This design was run with modified .lib files in place of the original ASAP7 PDK's. Gate delays, capacitances and power were changed (see the excerpt below), so these are not the results of the original ASAP7. The PDK's .lef, .gds and wire RC files are unchanged.

===== config.mk =====
export PLATFORM = asap7
export DESIGN_NAME = pipe_stage_skid
export DESIGN_NICKNAME = d
export VERILOG_FILES = /design/src/rtl/pipe_stage_skid.sv
export SDC_FILE = /design/constraint.sdc
export NUM_CORES = 1
export LEC_CHECK = 0
export ABC_AREA = 1
export BC_NLDM_LIB_FILES = /design/modified/asap7sc7p5t_AO_RVT_FF_nldm_211120.lib /design/modified/asap7sc7p5t_INVBUF_RVT_FF_nldm_220122.lib /design/modified/asap7sc7p5t_OA_RVT_FF_nldm_211120.lib /design/modified/asap7sc7p5t_SIMPLE_RVT_FF_nldm_211120.lib /design/modified/asap7sc7p5t_SEQ_RVT_FF_nldm_220123.lib
export BUFFER_PORTS_ARGS = -buffer_cell BUFx2_ASAP7_75t_R
export CAP_MARGIN = 40
export CORE_AREA = 1 1 21.4 21.6
export CORNER = BC
export DETAILED_ROUTE_END_ITERATION = 12
export DIE_AREA = 0 0 22.4 22.6
export PLACE_DENSITY = 0.53
export SLEW_MARGIN = 20
export SYNTH_ARGS = -nofsm -noshare
export SYNTH_HDL_FRONTEND = slang
export SYNTH_SLANG_ARGS = --single-unit
export TNS_END_PERCENT = 1

===== constraint.sdc =====
# times in ps, capacitances in fF
create_clock -name clk_50MHz -period 340 [get_ports clk_50MHz]
set_clock_uncertainty 10 [all_clocks]
set_input_delay 34 -clock clk_50MHz [delete_from_list [all_inputs] [get_ports clk_50MHz]]
set_output_delay 34 -clock clk_50MHz [all_outputs]
set_load 0.5 [all_outputs]

===== src/rtl/pipe_stage_skid.sv =====
// Two-entry skid-buffered pipeline stage with a registered in_ready.
// Define PIPE_STAGE_SKID_CNT_EN to build the stall/flush event counters.
module pipe_stage_skid #(
  parameter int                CTRL_W   = 8,
  parameter int                DATA_W   = 64,
  parameter logic [CTRL_W-1:0] NOP_CTRL = '0
) (
  input  logic              clk_50MHz,
  input  logic              rst,
  input  logic              flush,
  input  logic              in_valid,
  output logic              in_ready,
  input  logic [CTRL_W-1:0] in_ctrl,
  input  logic [DATA_W-1:0] in_data,
  output logic              out_valid,
  input  logic              out_ready,
  output logic [CTRL_W-1:0] out_ctrl,
  output logic [DATA_W-1:0] out_data,
  output logic [15:0]       stall_cnt,
  output logic [15:0]       flush_cnt
);

  typedef enum logic [1:0] {EMPTY, ONE, FULL} state_t;

  state_t            state, state_nxt;
  logic [CTRL_W-1:0] main_ctrl, skid_ctrl;
  logic [DATA_W-1:0] main_data, skid_data;
  logic              in_ready_q;
  logic              accept, take;
  logic              load_main_in, load_main_skid, load_skid;

  assign accept    = in_valid & in_ready_q & ~flush;
  assign out_valid = (state != EMPTY);
  assign take      = out_valid & out_ready;
  assign in_ready  = in_ready_q;
  assign out_ctrl  = out_valid ? main_ctrl : NOP_CTRL;
  assign out_data  = main_data;

  always_comb begin
    state_nxt      = state;
    load_main_in   = 1'b0;
    load_main_skid = 1'b0;
    load_skid      = 1'b0;
    if (flush) begin
      state_nxt = EMPTY;
    end else begin
      case (state)
        EMPTY: begin
          if (accept) begin
            state_nxt    = ONE;
            load_main_in = 1'b1;
          end
        end
        ONE: begin
          if (accept && take) begin
            load_main_in = 1'b1;
          end else if (accept) begin
            state_nxt = FULL;
            load_skid = 1'b1;
          end else if (take) begin
            state_nxt = EMPTY;
          end
        end
        FULL: begin
          if (take) begin
            state_nxt      = ONE;
            load_main_skid = 1'b1;
          end
        end
        default: state_nxt = EMPTY;
      endcase
    end
  end

  // in_ready is derived from the next state so it never depends on out_ready combinationally
  always_ff @(posedge clk_50MHz) begin
    if (!rst) begin
      state      <= EMPTY;
      in_ready_q <= 1'b1;
      main_ctrl  <= NOP_CTRL;
      main_data  <= '0;
      skid_ctrl  <= '0;
      skid_data  <= '0;
    end else begin
      state      <= state_nxt;
      in_ready_q <= (state_nxt != FULL);
      if (load_main_in) begin
        main_ctrl <= in_ctrl;
        main_data <= in_data;
      end else if (load_main_skid) begin
        main_ctrl <= skid_ctrl;
        main_data <= skid_data;
      end
      if (load_skid) begin
        skid_ctrl <= in_ctrl;
        skid_data <= in_data;
      end
    end
  end

`ifdef PIPE_STAGE_SKID_CNT_EN
  logic [15:0] stall_q, flush_q;

  always_ff @(posedge clk_50MHz) begin
    if (!rst) begin
      stall_q <= '0;
      flush_q <= '0;
    end else begin
      if (out_valid && !out_ready && stall_q != 16'hFFFF) begin
        stall_q <= stall_q + 16'd1;
      end
      if (flush && flush_q != 16'hFFFF) begin
        flush_q <= flush_q + 16'd1;
      end
    end
  end

  assign stall_cnt = stall_q;
  assign flush_cnt = flush_q;
`else
  assign stall_cnt = '0;
  assign flush_cnt = '0;
`endif

endmodule


===== asap7_excerpts/config.mk =====
# From asap7/config.mk (excerpt)
# The design's config.mk overrides what is set with ?=.
export DONT_USE_CELLS          = *x1p*_ASAP7* *xp*_ASAP7*
export DONT_USE_CELLS          += SDF* ICG*
export MIN_ROUTING_LAYER       ?= M2
export MIN_CLK_ROUTING_LAYER   ?= M4
export MAX_ROUTING_LAYER       ?= M7

===== asap7_excerpts/tech.lef =====
# From asap7/lef/asap7_tech_1x_201209.lef (excerpt)
LAYER M2
  TYPE ROUTING ;
  DIRECTION HORIZONTAL ;
  WIDTH 0.018 ;
  PITCH 0.045 0.036 ;
END M2
LAYER M3
  TYPE ROUTING ;
  DIRECTION VERTICAL ;
  PITCH 0.036 ;
  WIDTH 0.018 ;
END M3
LAYER M4
  TYPE ROUTING ;
  DIRECTION HORIZONTAL ;
  PITCH 0.048 ;
  WIDTH 0.024 ;
END M4
LAYER M5
  TYPE ROUTING ;
  DIRECTION VERTICAL ;
  PITCH 0.048 ;
  WIDTH 0.024 ;
END M5
LAYER M6
  TYPE ROUTING ;
  DIRECTION HORIZONTAL ;
  PITCH 0.064 ;
  WIDTH 0.032 ;
END M6
LAYER M7
  TYPE ROUTING ;
  DIRECTION VERTICAL ;
  PITCH 0.064 ;
  WIDTH 0.032 ;
  TYPE ROUTING ;
  DIRECTION VERTICAL ;
END M7
# From asap7/lef/asap7sc7p5t_28_R_1x_220121a.lef (excerpt)
SITE asap7sc7p5t
  CLASS CORE ;
  SIZE 0.054 BY 0.270 ;
END asap7sc7p5t

===== asap7_excerpts/setRC.tcl =====
# From asap7/setRC.tcl (excerpt)
# kohm/um and fF/um, for estimates until the routed wires are extracted.
set_layer_rc -layer M2 -resistance 4.62311E-02 -capacitance 1.84542E-01
set_layer_rc -layer M3 -resistance 3.63251E-02 -capacitance 1.53955E-01
set_layer_rc -layer M4 -resistance 2.03083E-02 -capacitance 1.89434E-01
set_layer_rc -layer M5 -resistance 1.93005E-02 -capacitance 1.71593E-01
set_layer_rc -layer M6 -resistance 1.18619E-02 -capacitance 1.76146E-01
set_layer_rc -layer M7 -resistance 1.25311E-02 -capacitance 1.47030E-01
set_wire_rc -signal -resistance 3.23151E-02 -capacitance 1.73323E-01
set_wire_rc -clock -resistance 5.13971E-02 -capacitance 1.44549E-01

===== asap7_excerpts/modified/cells.lib =====
/* Modified .lib (not the original ASAP7 values) */
/* Excerpt of the modified library that the flow read. It holds, for a selection of cell families,
   the type with the most total area after synthesis (run 1). It also covers part of the worst setup
   path after synthesis (run 1). Some of that path's arcs have their delay table, with only the
   index points near the path's slews and loads. Further tables are examples, with their first few
   index points only. All files have the units and conditions of the first. Everything else is left
   out. */
/* /design/modified/asap7sc7p5t_AO_RVT_FF_nldm_211120.lib (modified) */
library (asap7sc7p5t_AO_RVT_FF_nldm_211120) {
  delay_model : table_lookup;
  capacitive_load_unit (1,ff);
  leakage_power_unit : "1pW";
  time_unit : "1ps";
  voltage_unit : "1V";
  input_threshold_pct_fall : 50;
  input_threshold_pct_rise : 50;
  nom_voltage : 0.77;
  output_threshold_pct_fall : 50;
  output_threshold_pct_rise : 50;
  slew_lower_threshold_pct_fall : 10;
  slew_lower_threshold_pct_rise : 10;
  slew_upper_threshold_pct_fall : 90;
  slew_upper_threshold_pct_rise : 90;
  lu_table_template (delay_template_7x7_x1) {
    variable_1 : input_net_transition;
    variable_2 : total_output_net_capacitance;
  }
  power_lut_template (power_template_7x7_x1) {
    variable_1 : input_transition_time;
    variable_2 : total_output_net_capacitance;
  }
  cell (AOI21x1_ASAP7_75t_R) {
    area : 0.11664;
    leakage_power () {
      value : 86.4481;
    }
    pin (Y) {
      direction : output;
      function : "(!A1 * !B) + (!A2 * !B)";
      timing () {
        related_pin : "A2";
        timing_sense : negative_unate;
        timing_type : combinational;
        cell_rise (delay_template_7x7_x1) {
          index_1 ("20, 40");
          index_2 ("0.36, 0.72, 1.44");
          values ( \
            "7.2341, 8.15006, 9.82913", \
            "9.05012, 10.1539, 12.188" \
          );
        }
      }
      internal_power () {
        related_pin : "B";
        when : "(!A1 * !A2)";
        rise_power (power_template_7x7_x1) {
          index_1 ("5, 10, 20");
          index_2 ("0.36, 0.72");
          values ( \
            "0.318304, 0.32299", \
            "0.312947, 0.315547", \
            "0.317107, 0.318037" \
          );
        }
      }
    }
    pin (A1) {
      direction : input;
      capacitance : 1.7977;
    }
    pin (A2) {
      direction : input;
      capacitance : 1.58017;
    }
    pin (B) {
      direction : input;
      capacitance : 1.80035;
    }
  }
}
/* /design/modified/asap7sc7p5t_INVBUF_RVT_FF_nldm_220122.lib (modified) */
library (asap7sc7p5t_INVBUF_RVT_FF_nldm_211120) {
  lu_table_template (delay_template_7x7_x1) {
    variable_1 : input_net_transition;
    variable_2 : total_output_net_capacitance;
  }
  cell (BUFx2_ASAP7_75t_R) {
    area : 0.0729;
    leakage_power () {
      value : 65.2339;
    }
    pin (Y) {
      direction : output;
      function : "A";
    }
    pin (A) {
      direction : input;
      capacitance : 0.582812;
    }
  }
  cell (BUFx3_ASAP7_75t_R) {
    area : 0.08748;
    pin (Y) {
      direction : output;
      function : "A";
      timing () {
        related_pin : "A";
        timing_sense : positive_unate;
        timing_type : combinational;
        cell_rise (delay_template_7x7_x1) {
          index_1 ("5, 10, 20, 40");
          index_2 ("2.88, 5.76, 11.52, 23.04");
          values ( \
            "14.8632, 18.1087, 24.0612, 35.5777", \
            "16.5509, 19.7841, 25.7281, 37.2462", \
            "19.5944, 22.8417, 28.7375, 40.2594", \
            "23.6639, 26.9478, 32.9469, 44.4177" \
          );
        }
      }
    }
    pin (A) {
      direction : input;
      capacitance : 0.700448;
    }
  }
  cell (INVx1_ASAP7_75t_R) {
    area : 0.04374;
    leakage_power () {
      value : 33.9208;
    }
    pin (Y) {
      direction : output;
      function : "!A";
    }
    pin (A) {
      direction : input;
      capacitance : 0.936691;
    }
  }
  cell (INVx2_ASAP7_75t_R) {
    area : 0.05832;
    pin (Y) {
      direction : output;
      function : "!A";
      timing () {
        related_pin : "A";
        timing_sense : negative_unate;
        timing_type : combinational;
        cell_rise (delay_template_7x7_x1) {
          index_1 ("10, 20, 40, 80");
          index_2 ("2.88, 5.76, 11.52, 23.04");
          values ( \
            "7.93222, 11.4673, 18.5664, 32.6637", \
            "10.4745, 14.7302, 21.8261, 35.8471", \
            "13.9045, 19.6789, 28.2194, 42.5054", \
            "18.7527, 26.4428, 37.9975, 55.2828" \
          );
        }
      }
    }
    pin (A) {
      direction : input;
      capacitance : 1.80902;
    }
  }
}
/* /design/modified/asap7sc7p5t_OA_RVT_FF_nldm_211120.lib (modified) */
library (asap7sc7p5t_OA_RVT_FF_nldm_211120) {
  lu_table_template (delay_template_7x7_x1) {
    variable_1 : input_net_transition;
    variable_2 : total_output_net_capacitance;
  }
  power_lut_template (power_template_7x7_x1) {
    variable_1 : input_transition_time;
    variable_2 : total_output_net_capacitance;
  }
  cell (OAI21x1_ASAP7_75t_R) {
    area : 0.11664;
    leakage_power () {
      value : 75.0912;
    }
    pin (Y) {
      direction : output;
      function : "(!A1 * !A2) + (!B)";
      timing () {
        related_pin : "A1";
        timing_sense : negative_unate;
        timing_type : combinational;
        cell_rise (delay_template_7x7_x1) {
          index_1 ("5, 10, 20");
          index_2 ("0.72, 1.44, 2.88");
          values ( \
            "6.40424, 8.01363, 11.1275", \
            "7.6688, 9.25294, 12.3763", \
            "9.7792, 11.7386, 15.0843" \
          );
        }
      }
      internal_power () {
        related_pin : "B";
        when : "(!A1 * A2)";
        rise_power (power_template_7x7_x1) {
          index_1 ("5, 10, 20");
          index_2 ("0.72, 1.44, 2.88");
          values ( \
            "0.309348, 0.31533, 0.323649", \
            "0.302182, 0.305791, 0.313418", \
            "0.302268, 0.305007, 0.307861" \
          );
        }
      }
    }
    pin (A1) {
      direction : input;
      capacitance : 1.36313;
    }
    pin (A2) {
      direction : input;
      capacitance : 1.18681;
    }
    pin (B) {
      direction : input;
      capacitance : 1.51678;
    }
  }
}
/* /design/modified/asap7sc7p5t_SIMPLE_RVT_FF_nldm_211120.lib (modified) */
library (asap7sc7p5t_SIMPLE_RVT_FF_nldm_250407) {
  lu_table_template (delay_template_7x7) {
    variable_1 : input_net_transition;
    variable_2 : total_output_net_capacitance;
  }
  cell (NAND3x1_ASAP7_75t_R) {
    area : 0.16038;
    cell_leakage_power : 82.9639;
    leakage_power () {
      value : 82.9639;
    }
    pin (Y) {
      direction : output;
      function : "(!A) + (!B) + (!C)";
      timing () {
        related_pin : "A";
        timing_sense : negative_unate;
        timing_type : combinational;
        cell_fall (delay_template_7x7) {
          index_1 ("20, 40");
          index_2 ("1.44, 2.88");
          values ( \
            "13.0035, 17.8019", \
            "15.7537, 22.0973" \
          );
        }
      }
    }
    pin (A) {
      direction : input;
      capacitance : 1.43489;
    }
    pin (B) {
      direction : input;
      capacitance : 1.39578;
    }
    pin (C) {
      direction : input;
      capacitance : 1.34674;
    }
  }
  cell (NOR2x1_ASAP7_75t_R) {
    area : 0.08748;
    cell_leakage_power : 40.3682;
    leakage_power () {
      value : 40.3682;
    }
    pin (Y) {
      direction : output;
      function : "(!A * !B)";
      timing () {
        related_pin : "A";
        timing_sense : negative_unate;
        timing_type : combinational;
        cell_rise (delay_template_7x7) {
          index_1 ("5, 10");
          index_2 ("0.72, 1.44");
          values ( \
            "8.58054, 10.9695", \
            "10.1218, 12.587" \
          );
        }
      }
    }
    pin (A) {
      direction : input;
      capacitance : 1.41627;
    }
    pin (B) {
      direction : input;
      capacitance : 1.43545;
    }
  }
  cell (OR2x2_ASAP7_75t_R) {
    area : 0.08748;
    cell_leakage_power : 115.343;
    leakage_power () {
      value : 115.343;
    }
    pin (Y) {
      direction : output;
      function : "(A) + (B)";
    }
    pin (A) {
      direction : input;
      capacitance : 0.694684;
    }
    pin (B) {
      direction : input;
      capacitance : 0.692171;
    }
  }
  cell (OR4x1_ASAP7_75t_R) {
    area : 0.10206;
    pin (Y) {
      direction : output;
      function : "(A) + (B) + (C) + (D)";
      timing () {
        related_pin : "A";
        timing_sense : positive_unate;
        timing_type : combinational;
        cell_fall (delay_template_7x7) {
          index_1 ("5, 10, 20");
          index_2 ("2.88, 5.76");
          values ( \
            "28.9912, 36.8317", \
            "30.0233, 37.8633", \
            "32.6824, 40.5288" \
          );
        }
      }
    }
    pin (A) {
      direction : input;
      capacitance : 0.794885;
    }
    pin (B) {
      direction : input;
      capacitance : 0.74251;
    }
    pin (C) {
      direction : input;
      capacitance : 0.740924;
    }
    pin (D) {
      direction : input;
      capacitance : 0.762836;
    }
  }
  cell (TIELOx1_ASAP7_75t_R) {
    area : 0.04374;
    cell_leakage_power : 1.78769;
    leakage_power () {
      value : 1.78769;
    }
    pin (L) {
      direction : output;
      function : "0";
    }
  }
}
/* /design/modified/asap7sc7p5t_SEQ_RVT_FF_nldm_220123.lib (modified) */
library (asap7sc7p5t_SEQ_RVT_FF_nldm_220123) {
  lu_table_template (delay_template_7x7) {
    variable_1 : input_net_transition;
    variable_2 : total_output_net_capacitance;
  }
  power_lut_template (passive_power_template_7x1) {
    variable_1 : input_transition_time;
  }
  cell (DFFHQNx1_ASAP7_75t_R) {
    area : 0.2916;
    leakage_power () {
      value : 220.019;
    }
    pin (QN) {
      direction : output;
      function : "IQN";
      timing () {
        related_pin : "CLK";
        timing_sense : non_unate;
        timing_type : rising_edge;
        cell_rise (delay_template_7x7) {
          index_1 ("5, 10, 20");
          index_2 ("0.72, 1.44");
          values ( \
            "26.6664, 29.2981", \
            "27.909, 30.5092", \
            "29.9344, 32.5678" \
          );
        }
      }
    }
    pin (CLK) {
      direction : input;
      capacitance : 0.563771;
      internal_power () {
        when : "(!D * !QN)";
        fall_power (passive_power_template_7x1) {
          index_1 ("5, 10, 20");
          values ( \
            "0.423364, 0.419947, 0.416905" \
          );
        }
      }
    }
    pin (D) {
      direction : input;
      capacitance : 0.671058;
    }
    ff (IQN,IQNN) {
      clocked_on : "CLK";
      next_state : "!D";
    }
  }
}

Results with the modified .lib:
# Word level (Yosys, flattened, before mapping)
# Index checks and enable logic that the tools add are counted.
# totals
regBits,147
out_inout_bits,106
word_cells,39
# op_classes
n_eq_ne,3
n_mux,22
bitwise,4
n_reduce_logical,4
# op_table
op,count
two-way mux 64 bit,2
two-way mux 8 bit,3
two-way mux 2 bit,6
two-way mux 1 bit,9
case mux 2 bit (3 select lines),1
nonzero test 2 bit,2
bitwise AND 1 bit,3
equality test 2 x 1 -> 1 bit (second input constant),1
equality test 2 bit (second input constant),1
logical NOT 2 bit,1
!= test 2 bit (second input constant),1
case mux 1 bit (2 select lines),1
logical AND 1 bit,1
inverter 1 bit,1

# Longest topological paths before layout
# Gate-level depths: netlist (run 1).
# logic_depth
word_depth,8
ltp_mapped,8

# Least setup slack after synthesis (run 1)
# OpenSTA, ideal clock, no wires.
# synth_timing
path_kind,flip-flop to flip-flop
start,register state[1]
end,register skid_data[35]
arrival_time_ps,180.8
setup_slack_ps,138.0
path_stages_with_launch,9
path_buffers,3
synth_period_minus_slack_ps,202.0
path_cell_list,DFFHQNx1 > BUFx3 > INVx2 > OR4x1 > INVx2 > BUFx4f > BUFx3 > NAND3x1 > AOI21x1
# synth_via
elab_chain_cells,6
elab_cells_between_ends,7
cone_classes,1 x eq/ne; 3 x mux; 1 x bitwise; 2 x reduce/logical
# synth_rtl
item,line,rtl
from (decl),25,"state_t state, state_nxt;"
from (signal assigned),85,state <= state_nxt;
nonzero test 2 bit,33,assign out_valid = (state != EMPTY);
bitwise AND 1 bit,34,assign take = out_valid & out_ready;
logical AND 1 bit,55,if (accept && take) begin
two-way mux 1 bit,55,
two-way mux 1 bit (*),47,case (state)
two-way mux 1 bit (*),44,if (flush) begin
to (signal assigned),96,skid_data <= in_data;
to (decl),27,"logic [DATA_W-1:0] main_data, skid_data;"
# Every way passes the cells marked *; elsewhere a longest branch is shown, timed or not.
# A chain may end at the register's enable or synchronous reset.

# Worst setup path in the final report (run 1)
# layout_timing
start,register state[0]
end,register main_data[45] (netlist: out_data[45])
# layout_via
elab_chain_cells,7
elab_cells_between_ends,14
cone_classes,2 x eq/ne; 7 x mux; 1 x bitwise; 4 x reduce/logical
# layout_rtl
item,line,rtl
nonzero test 2 bit,33,
bitwise AND 1 bit,34,
logical AND 1 bit,55,
two-way mux 1 bit,55,
case mux 1 bit (2 select lines),47,
two-way mux 1 bit,44,
two-way mux 64 bit or nonzero test 2 bit (tied branches),-,
to (signal assigned),89,main_data <= in_data;
to (signal assigned),92,main_data <= skid_data;
to (decl),27,
# Several ways; a longest one is shown, not always the timed one.

# The excerpt's cells in the synthesized netlist (run 1)
# synth_cell_usage
lib_cell,count,total_area_um2
DFFHQNx1,147,42.865
AOI21x1,152,17.729
OAI21x1,145,16.913
NAND3x1,72,11.547
BUFx2,102,7.436
OR2x2,74,6.474
INVx1,70,3.062
BUFx3,13,1.137
OR4x1,2,0.204
NOR2x1,2,0.175
INVx2,2,0.117
TIELOx1,1,0.044
other types (7),165,15.134
total,947,122.836

# Slew, load and delay along the worst setup path after synthesis (run 1)
# OpenSTA, ideal clock, no wires.
# synth_path_start
path_kind,flip-flop to flip-flop
launch_clk_at_ps,0.0
# synth_arcs
lib_cell,arc,edge_in_out,in_slew_ps,load_fF,cell_delay_ps
DFFHQNx1,CLK -> QN,rise -> rise,0.0,0.70,25.4
BUFx3,A -> Y,rise -> rise,9.9,4.80,18.7
INVx2,A -> Y,rise -> fall,14.4,3.78,9.1
OR4x1,A -> Y,fall -> fall,11.5,3.15,31.2
INVx2,A -> Y,fall -> rise,21.8,5.76,15.2
BUFx4f,A -> Y,rise -> rise,19.9,11.13,25.3
BUFx3,A -> Y,rise -> rise,22.2,14.30,32.0
NAND3x1,A -> Y,rise -> fall,35.5,1.58,15.7
AOI21x1,A2 -> Y,fall -> rise,22.7,0.67,8.3
# synth_path_end
arrival_time_ps,180.8
required_ps,318.8
setup_slack_ps,138.0

Results with the modified .lib:
==> results of run 1 <==
## kinds of logic (layout without fill, tap and decap cells)
family                 Yosys count  count (layout)  share of synthesized area, %
DFF                            147             147                          34.9
other                            1              32                        0.0356
and+or+nand+nor                227             227                          20.5
buffers and inverters          199             527                          10.9
AOI/OAI and AO/OA              373             373                          33.7
## worst reg2reg max path, delay by kind of cell (launching register included)
| family | cells | stage delay, ps |
|---|---|---|
| and+or+nand+nor | 2 | 96 |
| buffers and inverters | 3 | 88 |
| DFF | 1 | 37 |
| AOI/OAI and AO/OA | 3 | 23 |
## state kept, by name (all words and copies together) (netlist names)
signal	cells
in_ready	1
main_ctrl	8
out_data	64
skid_ctrl	8
skid_data	64
state	2
## power by group
part	switching [mW]	internal [mW]
combinational	0.183	0.0980
sequential	0.0167	0.394
clock	0.308	0.199
## final cells by class
| cell class | count | share of cell area (%) |
|---|---|---|
| tie cells | 32 | 0.899 |
| clock inverters | 12 | 0.552 |
| inverters | 72 | 2.08 |
| clock buffers | 20 | 2.49 |
| well taps | 152 | 2.85 |
| multi-input cells | 600 | 42.8 |
| flip-flops and latches | 147 | 27.5 |
| repair buffers | 423 | 20.8 |
## how the worst min path moves through the flow
stage	start	endpoint	slack, ps	depth (start not counted)
after detailed placement	skid_data[7]$_SDFFE_PN0P_	skid_data[7]$_SDFFE_PN0P_	27	2
final	in_ctrl[5]	skid_ctrl[5]$_SDFFE_PN0P_	6	5
after floorplan	skid_ctrl[0]$_SDFFE_PN0P_	skid_ctrl[0]$_SDFFE_PN0P_	26	2
after global routing	in_data[25]	skid_data[25]$_SDFFE_PN0P_	0.5	5
after global placement	skid_data[10]$_SDFFE_PN0P_	skid_data[10]$_SDFFE_PN0P_	27	2
after CTS	in_data[60]	skid_data[60]$_SDFFE_PN0P_	0.2	5
## Yosys cell counts
library cell,count,area share [%]
AO21x1,74,5.3
AOI21x1,152,14
BUFx2,102,6.1
BUFx3,13,0.93
BUFx4f,4,0.38
BUFx6f,8,0.95
DFFHQNx1,147,35
INVx1,70,2.5
INVx2,2,0.095
NAND2x1,4,0.28
NAND2x2,1,0.12
NAND3x1,72,9.4
NOR2x1,2,0.14
OA211x2,2,0.19
OAI21x1,145,14
OR2x2,74,5.3
OR3x1,72,5.1
OR4x1,2,0.17
TIELOx1,1,0.036
## per-stage QoR
step | instances | setup slack [ps]
after floorplan | 978 | 138
after global placement | 1188 | 94.3
after detailed placement | 1188 | 89.3
after CTS | 1456 | 86.2
after global routing | 1458 | 70.7
final | 1458 | 76.7
## timing repair
item                       CTS  global route
hold endpoints to repair   147             2
setup endpoints to repair    0             0
hold buffers               236             2
## layout by cell type, fill, tap and decap left out, drive strengths merged
cell      n
DFFHQN  147
NAND2     5
NOR2      2
TIELO    32
OR2      74
BUF     443
AO21     74
OA211     2
OAI21   145
AOI21   152
OR4       2
OR3      72
INV      84
NAND3    72
## layer usage
layer | global-route usage [%] | vias to the layer above | share of wire (%)
M5 | 2.35 | 0 | 3.6
M4 | 1.94 | 117 | 5.4
M6 | 0 | 0 | 0
M7 | 0 | - | 0
M3 | 14.0 | 373 | 48
M1 | - | 3835 | -
M2 | 16.0 | 5167 | 43
==> metrics.md, run 1 <==
| Metric | Value |
|---|---|
| Area growth from synthesis to layout | `26.8%` |
| WL M2 | `1250 um` |
| Crit path kind | `reg2reg` |
| I/O Buffers | `150` |
| Register area | `42.9 sq um` |
| Post_cts resized | `0` |
| Cells on worst reg2reg path | `8` |
| Final HPWL DP | `between 1500 and 2000 um` |
| CP max stage cell | `OR3x1` |
| DRT antenna net count | `0` |
| Max clock buf depth | `2` |
| Peak supply drop | `2960 uV` |
| 1st-iter DRT viols | `162` |
| Worst Path Arrival | `around 320 ps` |
| Clock latency on the worst-skew pair | `about 73 ps` |
| First-pass GRT wire length | `4590 um` |
| Max Fanout on Critical Path | `slightly above 70` |
| Hold Slack | `5.50 ps` |
| Die W | `22.4 um` |
| Maxcap violations | `0` |
| Vias in the first global route | `approximately 9300` |
| Syn_area_per_cell | `0.130 sq um` |
| Die area | `506 sq um` |
| # setup viols final | `0` |
| GPL Wtd Cong | `0.517` |
| Status | `complete, no violations` |
| Post-layout util | `between 30% and 40%` |
| TritonCTS clock tree | `done` |
| Tot Pwr | `1.20 mW` |
| Reg-to-reg startpoint | `state[0]$_SDFF_PN0_` |
| Leakage power | `96.0 nW` |
| Routed wire length | `2890 um` |
| Largest net degree at the start of global routing | `73` |
| Routed via count | `9492` |
| Synth Cell Area | `123 sq um` |
| Clk pin slew, worst setup/hold paths | `16 ps` |
| Row count | `76` |
| #FFs+latches synth | `147` |
| Count of cell types in the netlist | `19` |
| Slew of the pin with the lowest slew margin | `196 ps` |
| Min-delay worst type | `in2reg` |
| Pwr dens | `between 7000 and 8000 nW/um^2` |
| R2r endpoint | `out_data[45]$_SDFFE_PN0P_` |
| Root buf cell | `BUFx4` |
| Minimum clock period | `roughly 260 ps` |
| TritonRoute pass-1 iters | `4` |
| CP Depth | `8` |
| Critical Path Start | `state[0]$_SDFF_PN0_` |
| CP peak stage delay | `44 ps` |
| All-Layer GR Usage | `7.04%` |
| Cell repeated most along the worst path | `OAI21x1` |
| Core area | `around 420 sq um` |
| Cell chain of the critical path | `BUFx3 -> NAND2x2 -> BUFx6f -> OR3x1 -> OAI21x1 -> OAI21x1 -> BUFx2 -> AOI21x1` |
| # fillers | `2074` |
| NumNets Final | `1370` |
| Crit end category | `flop` |
| Critical path's top delay family | `buffers and inverters` |
| Via density | `6.51` |
| Crit share post-route | `77.5%` |
| R2R Setup Slk | `77 ps` |
| Final Cell Area | `156 sq um` |
| Chip Height | `~23 um` |
| Setup Buffers After CTS | `0` |
| Routed wl M3 | `1380 um` |
| I/O pin total | `183` |
| DR WL M4 | `155 um` |
| DRC | `0` |
| Initial Utilization | `29.4%` |
| Multi-input logic area | `between 60 and 70 sq um` |
| Setup TNS | `0 ps` |
| Gate Count Post-Synth | `~950` |
| Hold Vio Cnt, Final | `0` |
| Worst Path Required | `393 ps` |
| Unrepaired setup endpoints after global routing | `no` |
| # H-tree levels | `4` |
| Grt total ovfl | `0` |
| Startpoint types | `flop` |
| Cts bufs inserted | `17` |
| Critical path endpoint | `out_data[45]$_SDFFE_PN0P_` |
| Placed Area | `134 sq um` |
| F_max | `3.80 GHz` |
| Relative slew margins | `between 30% and 40%` |
| Proportion of layout cells with a drive suffix above 1 | `about two fifths` |
| CP bufs+invs | `3` |
| CTS sink cnt | `147` |
| Slew Viols, Final | `0` |
| Routed wire per std cell | `approximately 2.0 um` |
| Yosys warnings | `1` |
| N_diodes | `0` |
| Sequential fraction of the synthesis area | `34.9%` |
(Power assumes the default switching activity.)
==> inputs of run 2 (changes only) <==
clock period = 275 ps   (was 340 ps; I/O delays follow)
Results with the modified .lib:
==> run 2 against run 1 <==
Non-clock buffer count grew 134. First-iteration DRC count shrank 12%. Final area grew 7.5%. Fmax shrank 0.41%. Combinational power grew 35%. Routed wire length grew 5.6%. Total power grew 31%. Via count grew 6.1%. Hold slack lost 0.48 ps. Critical path depth grew 1. Sequential cell count is the same. Critical endpoint is now out_data[46]$_SDFFE_PN0P_. Largest cell class unchanged.
==> metrics.md, run 2 (synthesis results as in run 1) <==
| Metric | Value |
|---|---|
| Relative slew margins | `58.5% (was 38.8%)` |
| Routed via count | `10100 (was 9492)` |
| Clock latency on the worst-skew pair | `73 ps (about the same)` |
| Slew of the pin with the lowest slew margin | `133 ps (was 196 ps)` |
| Setup TNS | `0 ps (unchanged)` |
| Placed Area | `136 sq um (was 134 sq um)` |
| Setup Buffers After CTS | `0 (unchanged)` |
| Tot Pwr | `1.57 mW (was 1.20 mW)` |
| First-pass GRT wire length | `4780 um (was 4590 um)` |
| I/O Buffers | `150 (unchanged)` |
| DRC | `0 (unchanged)` |
| Status | `complete, no violations (unchanged)` |
| Clk pin slew, worst setup/hold paths | `14 ps (was 16 ps)` |
| Grt total ovfl | `0 (unchanged)` |
| Cells on worst reg2reg path | `9 (was 8)` |
| All-Layer GR Usage | `7.30% (was 7.04%)` |
| Most frequent cells in the layout | `BUFx2 (512), AOI21x1 (152), DFFHQNx1 (147), OAI21x1 (145) (was BUFx2 (389), AOI21x1 (152), DFFHQNx1 (147), OAI21x1 (145))` |
| Peak supply drop | `3700 uV (was 2960 uV)` |
| Crit end category | `flop (unchanged)` |
| Largest net degree at the start of global routing | `63 (was 73)` |
| # fillers | `2104 (was 2074)` |
| CP max stage cell | `OR4x2 (was OR3x1)` |
| Chip Height | `22.6 um (unchanged)` |
| Core area | `418 sq um (unchanged)` |
| Slew Viols, Final | `0 (unchanged)` |
| Crit share post-route | `96.1% (was 77.5%)` |
| # H-tree levels | `4 (unchanged)` |
| Max Fanout on Critical Path | `24 (was 72)` |
| Proportion of layout cells with a drive suffix above 1 | `46.7% (was 41.3%)` |
| CTS sink cnt | `147 (unchanged)` |
| Max clock buf depth | `2 (unchanged)` |
| Hold depth | `5 (unchanged)` |
| Worst Path Arrival | `320 ps (was 316 ps)` |
| NumNets Final | `1504 (was 1370)` |
| Die area | `506 sq um (unchanged)` |
| DRT antenna net count | `0 (unchanged)` |
| # setup viols final | `0 (unchanged)` |
| Cell chain of the critical path | `INVx2 -> OR4x2 -> BUFx3 -> BUFx16f -> OAI21x1 -> OAI21x1 -> BUFx2 -> AOI21x1 -> BUFx2 (was BUFx3 -> NAND2x2 -> BUFx6f -> OR3x1 -> OAI21x1 -> OAI21x1 -> BUFx2 -> AOI21x1)` |
| Crit path kind | `reg2reg (unchanged)` |
| Area growth from synthesis to layout | `36.3% (was 26.8%)` |
| Unrepaired setup endpoints after global routing | `no (unchanged)` |
| Commonest non-fill, non-tap cell in the layout | `BUFx2 (unchanged)` |
| Die W | `22.4 um (unchanged)` |
| Hold Vio Cnt, Final | `0 (unchanged)` |
| Pwr dens | `9380 nW/um^2 (was 7710 nW/um^2)` |
| Minimum clock period | `264 ps (was 263 ps)` |
| CP peak stage delay | `41 ps (was 44 ps)` |
| Min-delay worst type | `in2reg (unchanged)` |
| TritonCTS clock tree | `done (unchanged)` |
| Initial Utilization | `29.4% (unchanged)` |
| Leakage power | `103 nW (was 96.0 nW)` |
| Hold Slack | `5.02 ps (was 5.50 ps)` |
| TritonRoute pass-1 iters | `3 (was 4)` |
| Post-layout util | `40.1% (was 37.3%)` |
| Via density | `6.33 (was 6.51)` |
| Final Cell Area | `167 sq um (was 156 sq um)` |
| Row count | `76 (unchanged)` |
| F_max | `3.78 GHz (was 3.80 GHz)` |
| Final HPWL DP | `1870 um (was 1790 um)` |
| I/O pin total | `183 (unchanged)` |
| Routed wire length | `3060 um (was 2890 um)` |
| N_diodes | `0 (unchanged)` |
| Routed wire per std cell | `1.92 um (was 1.98 um)` |
| Worst Path Required | `331 ps (was 393 ps)` |
| Root buf cell | `BUFx4 (unchanged)` |
| Vias in the first global route | `9698 (was 9250)` |
| Maxcap violations | `0 (unchanged)` |
| 1st-iter DRT viols | `142 (was 162)` |
| Startpoint types | `flop (unchanged)` |
| GPL Wtd Cong | `0.526 (was 0.517)` |
| Cts bufs inserted | `17 (unchanged)` |
## run 2: changes by cell type in the layout (fill, tap and decap cells not counted), moves of 3 or more
cell     change
BUFx6f       +7
BUFx16f      +5
BUFx3        +3
INVx2        -3
INVx4        -3
BUFx4f       +4
BUFx2      +123
## run 2: path summary, 6_finish.rpt
check	start	to	slack [ps]
max	state[1]$_SDFF_PN0_	out_data[46]$_SDFFE_PN0P_	11
min	rst	skid_ctrl[6]$_SDFFE_PN0P_	5
max reg2reg	state[1]$_SDFF_PN0_	out_data[46]$_SDFFE_PN0P_	11
min reg2reg	skid_data[34]$_SDFFE_PN0P_	skid_data[34]$_SDFFE_PN0P_	27
## run 2: where the power goes
| group | switching, mW | leakage [nW] | internal (mW) |
|---|---|---|---|
| clock | 0.363 | 3.96 | 0.317 |
| sequential | 0.0211 | 35.0 | 0.488 |
| combinational | 0.240 | 63.5 | 0.142 |
| total | 0.624 | 103 | 0.947 |
## run 2: area by class of cell
| class | count | area, sq um | area share (%) |
|---|---|---|---|
| clock buffer | 28 | 5.38 | 3.21 |
| clock inverter | 4 | 0.277 | 0.165 |
| inverter | 72 | 3.24 | 1.93 |
| multi-input combinational | 600 | 66.7 | 39.8 |
| sequential | 147 | 42.9 | 25.6 |
| tap | 152 | 4.43 | 2.65 |
| tie | 32 | 1.40 | 0.836 |
| timing repair buffer | 557 | 43.2 | 25.8 |
## run 2: metal layers
layer / track usage [%] / routed length, um
M3: 14.4 / 1480
M7: 0 / 0
M5: 2.60 / 121
M6: 0 / 0
M2: 16.5 / 1280
M4: 2.16 / 172
## run 2: through the flow
| stage | setup WS [ps] | cells |
|---|---|---|
| after floorplan | 73.0 | 978 |
| after global placement | 37.4 | 1198 |
| final | 10.6 | 1592 |
| after CTS | 19.5 | 1482 |
| after detailed placement | 43.1 | 1200 |
| after global routing | 7.72 | 1592 |
## run 2: repair_timing
action / CTS / global route
gates resized for setup: 0 / 0
endpoints found under the hold margin: 147 / 84
endpoints found under the setup margin: 0 / 0
hold buffers: 250 / 110
## run 2: worst max-delay path: cells and delay by family, from the launching register on
family,cells,cell delay [ps]
flip-flops,1,35
AND/OR/NAND/NOR,1,41
buffers and inverters,5,117
AO/OA/AOI/OAI,3,34
==> inputs of run 3 (changes only) <==
CORE_AREA = 1 1 15.8 16   (was 1 1 21.4 21.6)
DIE_AREA = 0 0 16.8 17   (was 0 0 22.4 22.6)
PLACE_DENSITY = 0.85   (was 0.53)
Results with the modified .lib:
==> run 3 against run 2 <==
Core utilization increased by 31 points. First-iteration DRC count increased by 49%. Combinational power decreased by 8.9%. Fmax grew 8.6%. Sequential share of layout area increased by 2.0 points. Clock power down 4.6%. Critical path depth shrank 2. Sequential power about the same. Largest power group unchanged. Sequential cell count stayed put. Final area down 7.2%.
==> metrics.md, run 3 (synthesis results as in run 1) <==
| Metric | Value |
|---|---|
| Status | `complete, no violations (unchanged)` |
| N_diodes | `0 (unchanged)` |
| Cell repeated most along the worst path | `BUFx2` |
| Critical path's top delay family | `buffers and inverters (unchanged)` |
| Max Fanout on Critical Path | `52 (was 24)` |
| Crit path kind | `reg2reg (unchanged)` |
| I/O Buffers | `150 (unchanged)` |
| Die area | `286 sq um (was 506 sq um)` |
| I/O pin total | `183 (unchanged)` |
| Core area | `219 sq um (was 418 sq um)` |
| Worst Path Required | `332 ps (was 331 ps)` |
| Hold Vio Cnt, Final | `0 (unchanged)` |
| Unrepaired setup endpoints after global routing | `no (unchanged)` |
| Vias in the first global route | `9431 (was 9698)` |
| Cell chain of the critical path | `NOR2x2 -> OR4x2 -> BUFx6f -> OAI21x1 -> BUFx2 -> AOI21x1 -> BUFx2 (was INVx2 -> OR4x2 -> BUFx3 -> BUFx16f -> OAI21x1 -> OAI21x1 -> BUFx2 -> AOI21x1 -> BUFx2)` |
| # H-tree levels | `4 (unchanged)` |
| DRC | `0 (unchanged)` |
| Most frequent cells in the layout | `BUFx2 (394), AOI21x1 (152), DFFHQNx1 (147), OAI21x1 (145) (was BUFx2 (512), AOI21x1 (152), DFFHQNx1 (147), OAI21x1 (145))` |
| Chip Height | `17 um (was 22.6 um)` |
| Pwr dens | `9690 nW/um^2 (was 9380 nW/um^2)` |
| Setup Buffers After CTS | `0 (unchanged)` |
| Sw frac | `39.9% (was 39.7%)` |
| Min-delay worst type | `in2reg (unchanged)` |
| Worst Path Arrival | `300 ps (was 320 ps)` |
| Crit end category | `flop (unchanged)` |
| Minimum clock period | `244 ps (was 264 ps)` |
| CP peak stage delay | `43 ps (was 41 ps)` |
| Final HPWL DP | `1620 um (was 1870 um)` |
| Initial Utilization | `56.1% (was 29.4%)` |
| First-pass GRT wire length | `4360 um (was 4780 um)` |
| Relative slew margins | `59.8% (was 58.5%)` |
| TritonRoute pass-1 iters | `4 (was 3)` |
| Grt total ovfl | `0 (unchanged)` |
| Reg power frac | `33.8% (was 32.4%)` |
| Area growth from synthesis to layout | `26.5% (was 36.3%)` |
| Largest net degree at the start of global routing | `73 (was 63)` |
| Max clock buf depth | `2 (unchanged)` |
| Crit share post-route | `88.6% (was 96.1%)` |
| Routed wl M3 | `1430 um (was 1480 um)` |
| Leakage power | `96.5 nW (was 103 nW)` |
| Row count | `55 (was 76)` |
| CP bufs+invs | `3 (was 5)` |
| Cts bufs inserted | `17 (unchanged)` |
| Via density | `6.79 (was 6.33)` |
| Root buf cell | `BUFx4 (unchanged)` |
| DRT antenna net count | `0 (unchanged)` |
| Clock latency on the worst-skew pair | `70 ps (was 73 ps)` |
| Setup TNS | `0 ps (unchanged)` |
| Top layer in use | `M5 (unchanged)` |
| NumNets Final | `1373 (was 1504)` |
| Clk pin slew, worst setup/hold paths | `14 ps (about the same)` |
| Hold Slack | `2.62 ps (was 5.02 ps)` |
| Slew Viols, Final | `0 (unchanged)` |
| Peak supply drop | `3970 uV (was 3700 uV)` |
| Worst hold start | `in_data[58] (was rst)` |
| Maxcap violations | `0 (unchanged)` |
| # setup viols final | `0 (unchanged)` |
| Startpoint types | `flop (unchanged)` |
| All-Layer GR Usage | `11.5% (was 7.30%)` |
| Routed wire length | `2670 um (was 3060 um)` |
| CTS sink cnt | `147 (unchanged)` |
| WL M2 | `906 um (was 1280 um)` |
| DR WL M4 | `224 um (was 172 um)` |
| Proportion of layout cells with a drive suffix above 1 | `41.4% (was 46.7%)` |
| Routed via count | `9635 (was 10100)` |
| Commonest non-fill, non-tap cell in the layout | `BUFx2 (unchanged)` |
| Cells on worst reg2reg path | `7 (was 9)` |
| Clock power frac | `43.1% (was 43.3%)` |
| Internal Pwr Total | `0.906 mW (was 0.947 mW)` |
| CP Depth | `7 (was 9)` |
| Comb power frac | `23.1% (was 24.3%)` |
| F_max | `4.11 GHz (was 3.78 GHz)` |
| Slew of the pin with the lowest slew margin | `129 ps (was 133 ps)` |
| GPL Wtd Cong | `0.541 (was 0.526)` |
| Routed wire per std cell | `1.88 um (was 1.92 um)` |
| Die W | `16.8 um (was 22.4 um)` |
| TritonCTS clock tree | `done (unchanged)` |
| Critical Path Start | `state[0]$_SDFF_PN0_ (was state[1]$_SDFF_PN0_)` |
| Hold depth | `5 (unchanged)` |
| CP max stage cell | `DFFHQNx1 (was OR4x2)` |
| Reg-to-reg startpoint | `state[0]$_SDFF_PN0_ (was state[1]$_SDFF_PN0_)` |
| Sw power | `0.600 mW (was 0.624 mW)` |
| 1st-iter DRT viols | `211 (was 142)` |
[run 3: changes by cell type in the layout (fill, tap and decap cells not counted)]
cell     change
BUFx2      -118
INVx4        -1
INVx3        +2
BUFx16f      -3
BUFx6f       -6
BUFx3        -5
[run 3: power by group through the flow]
stage	clock network (mW)	registers, mW	logic [mW]
2_1_floorplan	0	0.521	0.226
3_3_place_gp	0	0.524	0.289
3_5_place_dp	0	0.524	0.290
4_1_cts	0.650	0.509	0.342
5_1_grt	0.677	0.510	0.364
6_report	0.649	0.510	0.348
[run 3: layer usage]
layer | track usage, % | up-vias
M7 | 0 | -
M6 | 0 | 0
M5 | 3.50 | 0
M4 | 3.33 | 120
M3 | 25.3 | 548
M2 | 23.6 | 5126
M1 | - | 3841
[run 3: per-stage QoR]
step | setup WS (ps) | instances | power, mW | utilization [%] | area [sq um]
2_1_floorplan | 73.0 | 978 | 0.747 | - | 124
6_report | 31.4 | 1419 | 1.51 | 71.0 | 155
3_3_place_gp | 56.0 | 1145 | 0.813 | 60.5 | 132
5_1_grt | 24.4 | 1419 | 1.55 | 71.0 | 155
3_5_place_dp | 53.7 | 1145 | 0.815 | 60.5 | 132
4_1_cts | 36.0 | 1413 | 1.50 | 70.8 | 155
[run 3: path summary, 6_finish.rpt]
kind | endpoint | slack, ps
worst max-delay path | out_data[46]$_SDFFE_PN0P_ | 31
worst min-delay path | skid_data[58]$_SDFFE_PN0P_ | 3
worst max register to register | out_data[46]$_SDFFE_PN0P_ | 31
worst min register to register | skid_data[49]$_SDFFE_PN0P_ | 27
[run 3: layout make-up]
class / count / area (sq um)
Clock buffer: 27 / 5.06
Clock inverter: 5 / 0.335
Fill cell: 983 / 63.5
Inverter: 72 / 3.24
Multi-Input combinational cell: 600 / 66.7
Sequential cell: 147 / 42.9
Tap cell: 110 / 3.21
Tie cell: 32 / 1.40
Timing Repair Buffer: 426 / 32.6
[run 3: repair_timing]
item	4_1_cts	5_1_grt
hold buffers	236	6
endpoints found under the hold margin	147	13
resized for setup	0	0
[run 3: tightest hold or removal path, stage by stage]
cell and delay, ps:
BUFx2 12, BUFx2 14, BUFx2 16, NAND3x1 17, AOI21x1 6
